<file path="src/rtl/rv32_issue_scoreboard.sv">
// Issue scoreboard between rv32 decode and execute: per-register pending-write counters plus one issue slot.
// Latency: decode accept -> iss_valid 1 cycle; writeback clears a hazard for the next cycle (same cycle with bypass).
// Backpressure: dec_ready drops on RAW hazard, counter saturation, flush, reset, or a full issue slot not being taken.
//
// Optional feature macro: RV32_SCOREBOARD_WB_BYPASS_EN (same-cycle writeback forwarding relaxes hazard/sat).
// Ports:
//   clk, rst                  clock, asynchronous active-high reset
//   dec_*                     decoded instruction handshake and register fields
//   iss_valid/iss_ready       issue slot handshake toward execute; iss_rd/iss_writes_rd slot contents
//   wb_valid/wb_rd            one retiring register write per cycle
//   flush                     synchronous clear of pending state and issue slot
//   busy, wb_error            status: anything outstanding; sticky retirement-underflow flag
module rv32_issue_scoreboard #(
    parameter int COUNTER_WIDTH = 2
) (
    input  logic       clk,
    input  logic       rst,
    input  logic       dec_valid,
    output logic       dec_ready,
    input  logic [4:0] dec_rs1,
    input  logic [4:0] dec_rs2,
    input  logic [4:0] dec_rd,
    input  logic       dec_uses_rs1,
    input  logic       dec_uses_rs2,
    input  logic       dec_writes_rd,
    output logic       iss_valid,
    input  logic       iss_ready,
    output logic [4:0] iss_rd,
    output logic       iss_writes_rd,
    input  logic       wb_valid,
    input  logic [4:0] wb_rd,
    input  logic       flush,
    output logic       busy,
    output logic       wb_error
);

    localparam logic [COUNTER_WIDTH-1:0] CNT_MAX = {COUNTER_WIDTH{1'b1}};
    localparam logic [COUNTER_WIDTH-1:0] CNT_ONE = COUNTER_WIDTH'(1);

    // Storage only for x1..x31; x0 reads as zero through cnt_rd.
    logic [COUNTER_WIDTH-1:0] cnt    [1:31];
    logic [COUNTER_WIDTH-1:0] cnt_rd [0:31];

    logic        hazard;
    logic        sat;
    logic        slot_free;
    logic        accept;
    logic        rs1_pending;
    logic        rs2_pending;
    logic        rd_full;
    logic [31:0] inc_vec;
    logic [31:0] dec_vec;
    logic        err_set;

    always_comb begin
        cnt_rd[0] = '0;
        for (int i = 1; i < 32; i++) begin
            cnt_rd[i] = cnt[i];
        end
    end

    assign rs1_pending = dec_uses_rs1 && (cnt_rd[dec_rs1] != '0);
    assign rs2_pending = dec_uses_rs2 && (cnt_rd[dec_rs2] != '0);
    assign rd_full     = dec_writes_rd && (cnt_rd[dec_rd] == CNT_MAX);

`ifdef RV32_SCOREBOARD_WB_BYPASS_EN
    // A source whose only outstanding write retires this cycle is forwarded by
    // writeback, so it is not a hazard. A full rd being retired this cycle nets
    // to no change, so it cannot overflow either.
    logic rs1_byp;
    logic rs2_byp;
    logic rd_byp;
    assign rs1_byp = wb_valid && (wb_rd == dec_rs1) && (cnt_rd[dec_rs1] == CNT_ONE);
    assign rs2_byp = wb_valid && (wb_rd == dec_rs2) && (cnt_rd[dec_rs2] == CNT_ONE);
    assign rd_byp  = wb_valid && (wb_rd == dec_rd);
    assign hazard  = (rs1_pending && !rs1_byp) || (rs2_pending && !rs2_byp);
    assign sat     = rd_full && !rd_byp;
`else
    assign hazard  = rs1_pending || rs2_pending;
    assign sat     = rd_full;
`endif

    assign slot_free = !iss_valid || iss_ready;
    assign dec_ready = !rst && !flush && slot_free && !hazard && !sat;
    assign accept    = dec_valid && dec_ready;

    // One-hot increment/decrement selects; bit 0 is never set so x0 stays untracked.
    assign inc_vec = (accept && dec_writes_rd && (dec_rd != 5'd0)) ? (32'd1 << dec_rd) : 32'd0;
    assign dec_vec = (wb_valid && (wb_rd != 5'd0)) ? (32'd1 << wb_rd) : 32'd0;

    // Retiring a register with nothing outstanding is an error unless it is
    // being claimed again in the same cycle (net unchanged).
    assign err_set = dec_vec[wb_rd] && (cnt_rd[wb_rd] == '0) && !inc_vec[wb_rd];

    always_ff @(posedge clk or posedge rst) begin
        if (rst) begin
            for (int i = 1; i < 32; i++) begin
                cnt[i] <= '0;
            end
            wb_error <= 1'b0;
        end else if (flush) begin
            for (int i = 1; i < 32; i++) begin
                cnt[i] <= '0;
            end
            wb_error <= 1'b0;
        end else begin
            for (int i = 1; i < 32; i++) begin
                if (inc_vec[i] && !dec_vec[i]) begin
                    cnt[i] <= cnt[i] + CNT_ONE;
                end else if (dec_vec[i] && !inc_vec[i] && (cnt[i] != '0)) begin
                    cnt[i] <= cnt[i] - CNT_ONE;
                end
            end
            if (err_set) begin
                wb_error <= 1'b1;
            end
        end
    end

    always_ff @(posedge clk or posedge rst) begin
        if (rst) begin
            iss_valid     <= 1'b0;
            iss_rd        <= 5'd0;
            iss_writes_rd <= 1'b0;
        end else if (flush) begin
            iss_valid <= 1'b0;
        end else if (accept) begin
            iss_valid     <= 1'b1;
            iss_rd        <= dec_rd;
            iss_writes_rd <= dec_writes_rd;
        end else if (iss_ready) begin
            iss_valid <= 1'b0;
        end
    end

    always_comb begin
        busy = iss_valid;
        for (int i = 1; i < 32; i++) begin
            busy = busy || (cnt[i] != '0);
        end
    end

endmodule

</file>
<file path="config.mk">
export PLATFORM = ihp-sg13g2
export DESIGN_NAME = rv32_issue_scoreboard
export DESIGN_NICKNAME = d
export VERILOG_FILES = /design/src/rtl/rv32_issue_scoreboard.sv
export SDC_FILE = /design/constraint.sdc
export NUM_CORES = 1
export LEC_CHECK = 0
export BUFFER_PORTS_ARGS = -buffer_cell sg13g2_buf_2
export CAP_MARGIN = 10
export CORE_ASPECT_RATIO = 1.1
export CORE_MARGIN = 18
export CORE_UTILIZATION = 30
export DETAILED_ROUTE_END_ITERATION = 16
export GPL_TIMING_DRIVEN = 0
export PLACE_DENSITY = 0.46
export SETUP_SLACK_MARGIN = 0.15
export SLEW_MARGIN = 20
export SYNTH_ARGS = -nofsm -noshare
export SYNTH_HDL_FRONTEND = slang
export SYNTH_SLANG_ARGS = --single-unit
export TNS_END_PERCENT = 10
</file>
<file path="constraint.sdc">
create_clock -name clk -period 2.6 [get_ports clk]
set_input_delay 0.52 -clock clk [delete_from_list [all_inputs] [get_ports clk]]
set_output_delay 0.52 -clock clk [all_outputs]
set_load 0.01 [all_outputs]
</file>
==> results of run 1 <==
[cells in the final DEF (no fill, tap or decap), drive strengths merged]
master / count
nand3b: 15
nor2b: 16
buf: 175
and3: 4
nand3: 46
xnor2: 4
dfrbpq: 70
mux2: 17
nor4: 68
or4: 2
inv: 60
a21o: 3
or3: 6
nand4: 47
nor3: 69
mux4: 22
o21ai: 44
or2: 12
nor2: 102
nand2b: 48
a21oi: 68
nand2: 91
a221oi: 5
a22oi: 9
and4: 4
and2: 10
[worst paths after layout]
kind	endpoint	start	slack (ns)	cells after the start
max	dec_ready	dec_rd[1]	0.19	11
min	iss_rd[2]	iss_rd[2]	0.32	1
max reg2reg	cnt[21]	cnt[38]	0.37	12
min reg2reg	iss_rd[2]	iss_rd[2]	0.32	1
max in group asynchronous	cnt[2]	rst	1.21	5
min in group asynchronous	wb_error	rst	0.76	3
[kinds of logic after synthesis]
logic type / after synthesis
AND/OR/NAND/NOR: 540
AO/OA/AOI/OAI: 129
buffers and inverters: 116
flip-flops: 70
multiplexers: 39
XOR/XNOR: 4
[where the power goes]
group	total (uW)	internal, uW	switching [uW]
Combinational	409	173	236
Clock	1370	933	435
Sequential	1500	1490	10.2
Total	3280	2600	681
[synth_stat cells, types with 10 or more instances]
library cell / number / area [sq um]
dfrbpq_1: 70 / 3430
and2_1: 10 / 90.7
nor2_1: 73 / 530
nand3_1: 46 / 417
nand2_1: 89 / 646
nor2_2: 29 / 316
buf_8: 17 / 401
buf_1: 29 / 210
a21oi_1: 67 / 608
buf_2: 11 / 99.8
inv_1: 44 / 240
o21ai_1: 44 / 399
nand4_1: 47 / 512
nor4_2: 59 / 1280
mux2_1: 16 / 290
mux4_1: 22 / 838
nor2b_1: 16 / 145
nand2b_1: 48 / 435
nor3_1: 68 / 617
or2_1: 12 / 109
nand3b_1: 15 / 191
[final cells by class]
class	count	area [sq um]	share of cell area
Clock inverter	10	54.4	0.00379
Buffer	66	958	0.0666
Inverter	50	294	0.0204
Timing Repair Buffer	92	804	0.0559
Clock buffer	17	749	0.0521
Sequential cell	70	3430	0.239
Multi-Input combinational cell	712	8090	0.563
[per-stage QoR]
step	worst slack, ns	hold WS [ns]	area [sq um]
6_report	0.190	0.316	14400
3_3_place_gp	-0.195	0.310	13000
5_1_grt	0.148	0.329	14400
3_5_place_dp	-0.205	0.314	13400
4_1_cts	0.155	0.321	14300
2_1_floorplan	0.651	0.287	12700
[per-layer routing]
layer / part of all wire / routed length, microns / vias to the layer above / global-route usage
Metal5: 0.0020 / 81 / - / 0
Metal4: 0.063 / 2530 / 8 / 0.00691
Metal3: 0.43 / 17200 / 303 / 0.139
Metal2: 0.51 / 20500 / 3577 / 0.228
Metal1: - / - / 3537 / -
[repair_timing]
action / 4_1_cts / 5_1_grt
setup endpoints to repair: 8 / 15
pin swaps: 5 / 12
hold endpoints to repair: 0 / 0
setup buffers: 2 / 3
resized for setup: 8 / 11
[sequential cells by signal, indices dropped and copies added, names as in the netlist]
name,flops
iss_valid,1
wb_error,1
iss_rd,5
iss_writes_rd,1
cnt,62
[critical path, cell delays in order]
cell and delay (ns):
buf_16 0.05, buf_16 0.06, buf_16 0.07, nand3b_1 0.07, nand3_1 0.19, and4_1 0.15, a22oi_1 0.16, nand4_1 0.20
buf_8 0.12, nor3_2 0.15, buf_2 0.13
==> flow_summary_export.csv, run 1 <==
group,metric,value,unit
clocking,h-tree-depth,4,
critical_path,startpoint_type,"primary input",
synth,ys_ff_latch,70,
synth,yosys.area_share.simple,0.444,
routing,drt_iter0_markers,521,
sta,finalCritPeriodShare,0.927,
final_layout,finalNetCount,1038,
critical_path,arrival,1.89,ns
clocking,ctsHoldBuffers,0,
routing,vias,7425,
routing,drc,0,
synth,synth_warnings,1,
routing,routed_wl,40300,microns
clocking,clk_path_buf_depth,2,
floorplanning,die_h,252,microns
synth,synth_comb_area_leader,"simple AND/OR/NAND/NOR gates",
sta,slew_headroom,0.742,
synth,syn-num-nets,927,
global_route,antenna_found_initial,0,
sta,timing.fmax,415,MHz
sta,finalMaxSlewViolations,0,
place,place_congestion,0.487,
synth,synth-compound-area-share,0.0966,
routing,firstDrtPassIters,4,
place,port_buffers,28,
synth,synth_area,0.0127,sq mm
global_route,grt.overflow.total,0,
sta,worst_pin_slew,0.648,ns
floorplanning,core-area,0.0415,sq mm
synth,syn_inst,898,
sta,fin_skew,0.0148,ns
synth,synth_cell_types,38,
floorplanning,rows,56,
place,dp_cells,985,
floorplanning,die-area,0.0586,sq mm
power_and_ir_drop,powerDensity,228,mW/mm^2
routing,antenna_left,0,
hold_path,hp-class,"reg2reg",
global_route,first_global_vias,7236,
power_and_ir_drop,p_leak,1.75,uW
power_and_ir_drop,finalPower,3280,uW
clocking,clkSinkCount,70,
status,outcome,"complete, but fails checks",
clocking,root_buffer,"buf_8",
synth,synth.area.mux_share,0.0902,
routing,viasPerCell,7.30,
synth,synth_ff_type,"dfrbpq_1",
floorplanning,die_w,232,microns
sta,finalHoldViolCount,0,
place,place_hpwl,32300,microns
global_route,grt_max_degree,17,
floorplanning,start_util,0.307,
sta,tns,0,ns
sta,grt_setup_unrepaired,"yes",
global_route,grt_usage,0.0910,
floorplanning,io_pins,39,
final_layout,drive_above_1_share,0.192,
global_route,grt_pass1_wl,58300,microns
critical_path,crit_required,2.08,ns
run,drv_cap,0,
power_and_ir_drop,ir_drop,4.62,mV
critical_path,cp_max_fo,8,
floorplanning,num_tap_cells,0,
sta,finalSetupViolCount,0,
final_layout,final_core_util,0.347,
clocking,cts_tree,"done",
clocking,clk_pin_slew,0.03,ns
clocking,numCtsBuffers,17,
sta,period_minus_slack,2.41,ns
synth,ys_seq_area_frac,0.269,
sta,fanout_violations,1,
routing,wl_per_cell,39.6,microns
clocking,clk_latency,0.31,ns
synth,synth_xor_xnor_area_share,0.00456,
status,failed_checks,"max-fanout violations",
synth,syn_area_per_cell,14.2,sq um
final_layout,nFillCells,2747,
final_layout,finalNonFillerCells,1017,
final_layout,n_antenna_cell,0,
critical_path,end_kind,"primary output",
critical_path,path_class,"in2out",
final_layout,syn_to_final_growth,12.9,%
Power figures use the tool's default switching activity.
==> inputs of run 2 (changes only) <==
BUFFER_PORTS_ARGS = -buffer_cell sg13g2_buf_1   (was -buffer_cell sg13g2_buf_2)
==> run 2 against run 1 <==
  * The flow still finishes with violations (max-fanout violations)
  * Setup slack worse by 0.029 ns
  * Worst hold slack improved by 0.00089 ns
  * Final area down 0.35%
  * Utilization decreased by 0.12 points
  * Via count down 0.18%
  * Final cell count about the same
  * Clock-buffer cell count stayed put
  * Critical path depth unchanged
  * Global-route usage about the same
  * Clock skew fell by 0.011 ns
  * Largest power group unchanged
==> flow_summary_export.csv, run 2 (synthesized netlist as in run 1, its figures left out) <==
group,metric,value,unit
critical_path,cp-endpoint,"dec_ready",
final_layout,largest_reg_flops,62,
power_and_ir_drop,p_leak,1.76,uW
routing,vias,7412,
final_layout,final_core_util,0.346,
final_layout,n_antenna_cell,0,
floorplanning,start_util,0.307,
clocking,clk_pin_slew,0.03,ns
critical_path,startpoint_type,"primary input",
power_and_ir_drop,ir_drop,14.5,mV
floorplanning,core-area,0.0415,sq mm
sta,final.setup.worst_slack,0.161,ns
clocking,numCtsBuffers,17,
floorplanning,die_w,232,microns
critical_path,critPathLaunch,"dec_rd[1]",
place,dp_slack,-0.248,ns
sta,finalSetupViolCount,0,
critical_path,reg2reg_slack,0.34,ns
power_and_ir_drop,powerDensity,228,mW/mm^2
final_layout,fin_area,0.0143,sq mm
final_layout,top_register,"cnt",
clocking,clk_path_buf_depth,2,
critical_path,crit_required,2.08,ns
place,postPlaceCellArea,0.0134,sq mm
critical_path,r2r-end,"cnt[25]",
critical_path,r2r_cells,12,
final_layout,finalNetCount,1037,
final_layout,mostFrequentLayoutCells,"110 x buf_1, 89 x nand2_1, 73 x nor2_1",
global_route,first_global_vias,7143,
global_route,grt_usage,0.0910,
floorplanning,rows,56,
clocking,ctsHoldBuffers,0,
floorplanning,die-area,0.0586,sq mm
sta,fin_skew,0.00409,ns
sta,finalMaxSlewViolations,0,
critical_path,path_class,"in2out",
sta,period_minus_slack,2.44,ns
final_layout,top_regs,"cnt (62), iss_rd (5)",
routing,drc,0,
floorplanning,io_pins,39,
clocking,clk_latency,0.30,ns
global_route,grt_max_degree,17,
sta,finalHoldViolCount,0,
global_route,grt.overflow.total,0,
place,place_hpwl,32400,microns
final_layout,drive_above_1_share,0.164,
critical_path,end_kind,"primary output",
clocking,root_buffer,"buf_8",
sta,hold_ws,0.316,ns
global_route,antenna_found_initial,0,
global_route,grt_pass1_wl,58000,microns
sta,timing.fmax,410,MHz
routing,viasPerCell,7.30,
sta,slew_headroom,0.740,
final_layout,syn_to_final_growth,12.5,%
clocking,clkSinkCount,70,
place,port_buffers,28,
critical_path,cp_max_fo,5,
hold_path,hp-class,"reg2reg",
sta,fanout_violations,1,
sta,finalCritPeriodShare,0.938,
clocking,h-tree-depth,4,
floorplanning,die_h,252,microns
sta,grt_setup_unrepaired,"yes",
routing,firstDrtPassIters,4,
routing,drt_iter0_markers,610,
floorplanning,num_tap_cells,0,
critical_path,rr_startpoint,"cnt[39]",
final_layout,nFillCells,2745,
place,place_congestion,0.481,
sta,worst_pin_slew,0.652,ns
routing,wl_per_cell,39.9,microns
critical_path,arrival,1.92,ns
run,drv_cap,0,
status,outcome,"complete, but fails checks",
routing,routed_wl,40600,microns
routing,antenna_left,0,
final_layout,mostFrequentLayoutCell,"buf_1",
status,failed_checks,"max-fanout violations",
clocking,cts_tree,"done",
-- run 2: changes by cell type in the layout (fill, tap and decap cells not counted), sizes merged --
cell  before  now
buf      175  174
-- run 2: worst min path at each step --
stage	start	cells after the start	slack [ns]	end
after global placement	iss_rd[4]	1	0.31	iss_rd[4]
after global routing	iss_rd[4]	1	0.33	iss_rd[4]
after CTS	iss_rd[4]	1	0.32	iss_rd[4]
after detailed placement	iss_rd[4]	1	0.31	iss_rd[4]
after floorplan	wb_error	2	0.29	wb_error
final	iss_rd[4]	1	0.32	iss_rd[4]
-- run 2: through the flow --
stage | total power (uW) | setup TNS, ns | instances
6_report | 3270 | 0 | 1016
2_1_floorplan | 1760 | 0 | 898
3_5_place_dp | 1910 | -7.97 | 985
3_3_place_gp | 1890 | -9.94 | 926
4_1_cts | 3290 | 0 | 1014
5_1_grt | 3370 | 0 | 1016
-- run 2: timing repair --
item,4_1_cts,5_1_grt
setup buffers,2,2
pin swaps,6,6
setup endpoints to repair,18,9
gates resized for setup,15,5
-- run 2: critical path, stage by stage --
cell and delay (ns):
buf_16 0.05, buf_16 0.06, buf_16 0.07, nand3b_1 0.07, nand3_1 0.19, and4_1 0.16, a22oi_1 0.17, nand4_1 0.20
buf_8 0.13, nor3_2 0.14, buf_2 0.13
-- run 2: routing by layer --
layer | up-vias | global-route usage | routed length, microns
Metal3 | 295 | 0.139 | 17300
Metal1 | 3547 | - | -
Metal4 | 13 | 0.00750 | 2550
Metal2 | 3557 | 0.225 | 20500
Metal5 | - | 0.00176 | 302
-- run 2: report_power, final --
part | switching [uW] | internal, uW | total (uW)
registers | 9.86 | 1490 | 1500
logic | 237 | 165 | 402
clock network | 433 | 933 | 1370
total | 680 | 2590 | 3270
-- run 2: cell type report --
cell class | instances | area [sq um] | area share
inverters | 50 | 287 | 0.0200
repair buffers | 91 | 760 | 0.0531
clock buffers | 17 | 749 | 0.0523
flip-flops and latches | 70 | 3430 | 0.239
plain buffers | 66 | 958 | 0.0669
clock inverters | 10 | 54.4 | 0.00380
multi-input cells | 712 | 8090 | 0.565
==> inputs of run 3 (changes only) <==
PLACE_DENSITY = not set   (was 0.46)
==> run 3 against run 2 <==
  * The flow still finishes with violations (max-fanout violations)
  * Non-clock buffer count down 1
  * Register-to-register slack about the same
  * Critical path depth down 1
  * Routed wire length down 9.8%
  * First-iteration DRC count up 0.66%
  * Fmax up 2.1%
  * Combinational power down 3%
  * Total power down 0.85%
  * Critical path type unchanged
  * Critical endpoint unchanged
  * Highest routed layer unchanged
==> flow_summary_export.csv, run 3 (synthesized netlist as in run 1, its figures left out) <==
group,metric,value,unit
status,outcome,"complete, but fails checks",
status,failed_checks,"max-fanout violations",
power_and_ir_drop,p_leak,1.77,uW
floorplanning,die_h,252,microns
clocking,clk_path_buf_depth,2,
power_and_ir_drop,p_int,2590,uW
place,place_hpwl,29200,microns
clocking,h-tree-depth,4,
floorplanning,num_tap_cells,0,
sta,grt_setup_unrepaired,"no",
final_layout,final_core_util,0.344,
power_and_ir_drop,pwr-share-clk,0.417,
global_route,antenna_found_initial,0,
critical_path,arrival,1.87,ns
routing,dr_wl_metal3,14500,microns
routing,wl_per_cell,36.1,microns
critical_path,cp_max_fo,8,
global_route,grt.overflow.total,0,
run,drv_cap,0,
routing,viasPerCell,7.58,
critical_path,path_class,"in2out",
final_layout,mostFrequentLayoutCell,"buf_1",
critical_path,startpoint_type,"primary input",
global_route,grt_pass1_wl,54300,microns
final_layout,finalNetCount,1036,
critical_path,crit_slowest_cell,"buf_1",
final_layout,n_antenna_cell,0,
final_layout,drive_above_1_share,0.162,
place,place_congestion,0.542,
sta,timing.fmax,419,MHz
sta,finalHoldViolCount,0,
power_and_ir_drop,p_comb_frac,0.120,
floorplanning,rows,56,
routing,drt_iter0_markers,614,
final_layout,syn_to_final_growth,12.0,%
clocking,clk_latency,0.31,ns
sta,fin_skew,0.00691,ns
final_layout,nFillCells,2714,
routing,firstDrtPassIters,5,
power_and_ir_drop,seqPwrFrac,0.463,
routing,wl_metal4,4200,microns
critical_path,crit_top_cell,"buf_1",
sta,finalCritPeriodShare,0.919,
power_and_ir_drop,p_switching,656,uW
power_and_ir_drop,powerDensity,228,mW/mm^2
hold_path,hp-class,"reg2reg",
critical_path,r2r_cells,12,
critical_path,path_cells,"buf_1 > inv_2 > buf_1 > mux2_1 > a221oi_1 > o21ai_1 > nand4_1 > buf_8 > nor3_2 > buf_2",
final_layout,top_register,"cnt",
clocking,clk_pin_slew,0.03,ns
final_layout,finalNonFillerCells,1015,
final_layout,mostFrequentLayoutCells,"111 x buf_1, 89 x nand2_1, 73 x nor2_1",
critical_path,critPathLaunch,"dec_rs1[1]",
final_layout,largest_reg_flops,62,
sta,finalSetupViolCount,0,
place,dp_cells,984,
routing,routed_wl,36600,microns
clocking,cts_tree,"done",
sta,worst_pin_slew,0.700,ns
sta,finalMaxSlewViolations,0,
final_layout,regArea,0.00343,sq mm
final_layout,multiInputGateArea,0.00808,sq mm
routing,wl_metal2,17800,microns
critical_path,rr_startpoint,"cnt[54]",
critical_path,reg2reg_slack,0.33,ns
sta,tns,0,ns
hold_path,hold_end,"iss_rd[4]",
power_and_ir_drop,ir_drop,5.82,mV
global_route,grt_max_degree,17,
routing,drc,0,
place,port_buffers,28,
critical_path,r2r-end,"cnt[11]",
routing,vias,7696,
clocking,clkSinkCount,70,
floorplanning,io_pins,39,
sta,slew_headroom,0.721,
power_and_ir_drop,netSwitchingFraction,0.202,
routing,antenna_left,0,
floorplanning,die-area,0.0586,sq mm
clocking,numCtsBuffers,17,
critical_path,critPathMaxStageDelay,0.21,ns
hold_path,min_from,"iss_rd[4]",
global_route,first_global_vias,7295,
global_route,grt_usage,0.0826,
hold_path,holdPathStages,1,
critical_path,end_kind,"primary output",
floorplanning,start_util,0.307,
critical_path,crit_family,"buffers and inverters",
floorplanning,die_w,232,microns
sta,fanout_violations,1,
clocking,root_buffer,"buf_8",
sta,period_minus_slack,2.39,ns
critical_path,crit_buf_inv,5,
final_layout,top_regs,"cnt (62), iss_rd (5)",
critical_path,crit_required,2.08,ns
floorplanning,core-area,0.0415,sq mm
## run 3: per-stage QoR
step	total power, uW	instance area [sq um]	setup WS, ns	hold WS (ns)
floorplan	1760	12700	0.651	0.287
global placement	1870	12900	-0.107	0.309
detailed placement	1890	13400	-0.195	0.313
CTS	3250	14200	0.154	0.320
global route	3340	14300	0.149	0.332
finish	3250	14300	0.211	0.316
## run 3: what timing repair did
action                                  4_1_cts  5_1_grt
hold buffers                                  0        0
pin swaps                                     1        5
setup buffers                                 0        4
endpoints found under the setup margin        3        1
cloned                                        0        0
resized for setup                             9        8
## run 3: worst max-delay path by stage
stage	slack [ns]	to	depth (start not counted)
5_1_grt	0.15	dec_ready	9
4_1_cts	0.15	dec_ready	12
3_3_place_gp	-0.11	iss_writes_rd	2
3_5_place_dp	-0.20	cnt[29]	15
6_report	0.21	dec_ready	10
2_1_floorplan	0.65	cnt[0]	1
## run 3: power by group through the flow
| stage | clock (uW) | sequential (uW) | combinational, uW |
|---|---|---|---|
| 2_1_floorplan | 0 | 1520 | 233 |
| 3_3_place_gp | 0 | 1520 | 347 |
| 3_5_place_dp | 0 | 1520 | 375 |
| 4_1_cts | 1370 | 1500 | 378 |
| 5_1_grt | 1420 | 1510 | 411 |
| 6_report | 1350 | 1500 | 389 |
## run 3: area by class of cell
cell class	instances	share of cell area
Multi-Input combinational cell	712	0.567
Sequential cell	70	0.240
Clock buffer	17	0.0525
Inverter	50	0.0201
Buffer	66	0.0672
Timing Repair Buffer	90	0.0490
Clock inverter	10	0.00382
## run 3: routing by layer
layer,track usage,up-vias,share of wire
Metal2,0.209,3639,0.49
Metal1,-,3543,-
Metal5,0,-,0.0030
Metal4,0.0155,23,0.11
Metal3,0.118,491,0.40
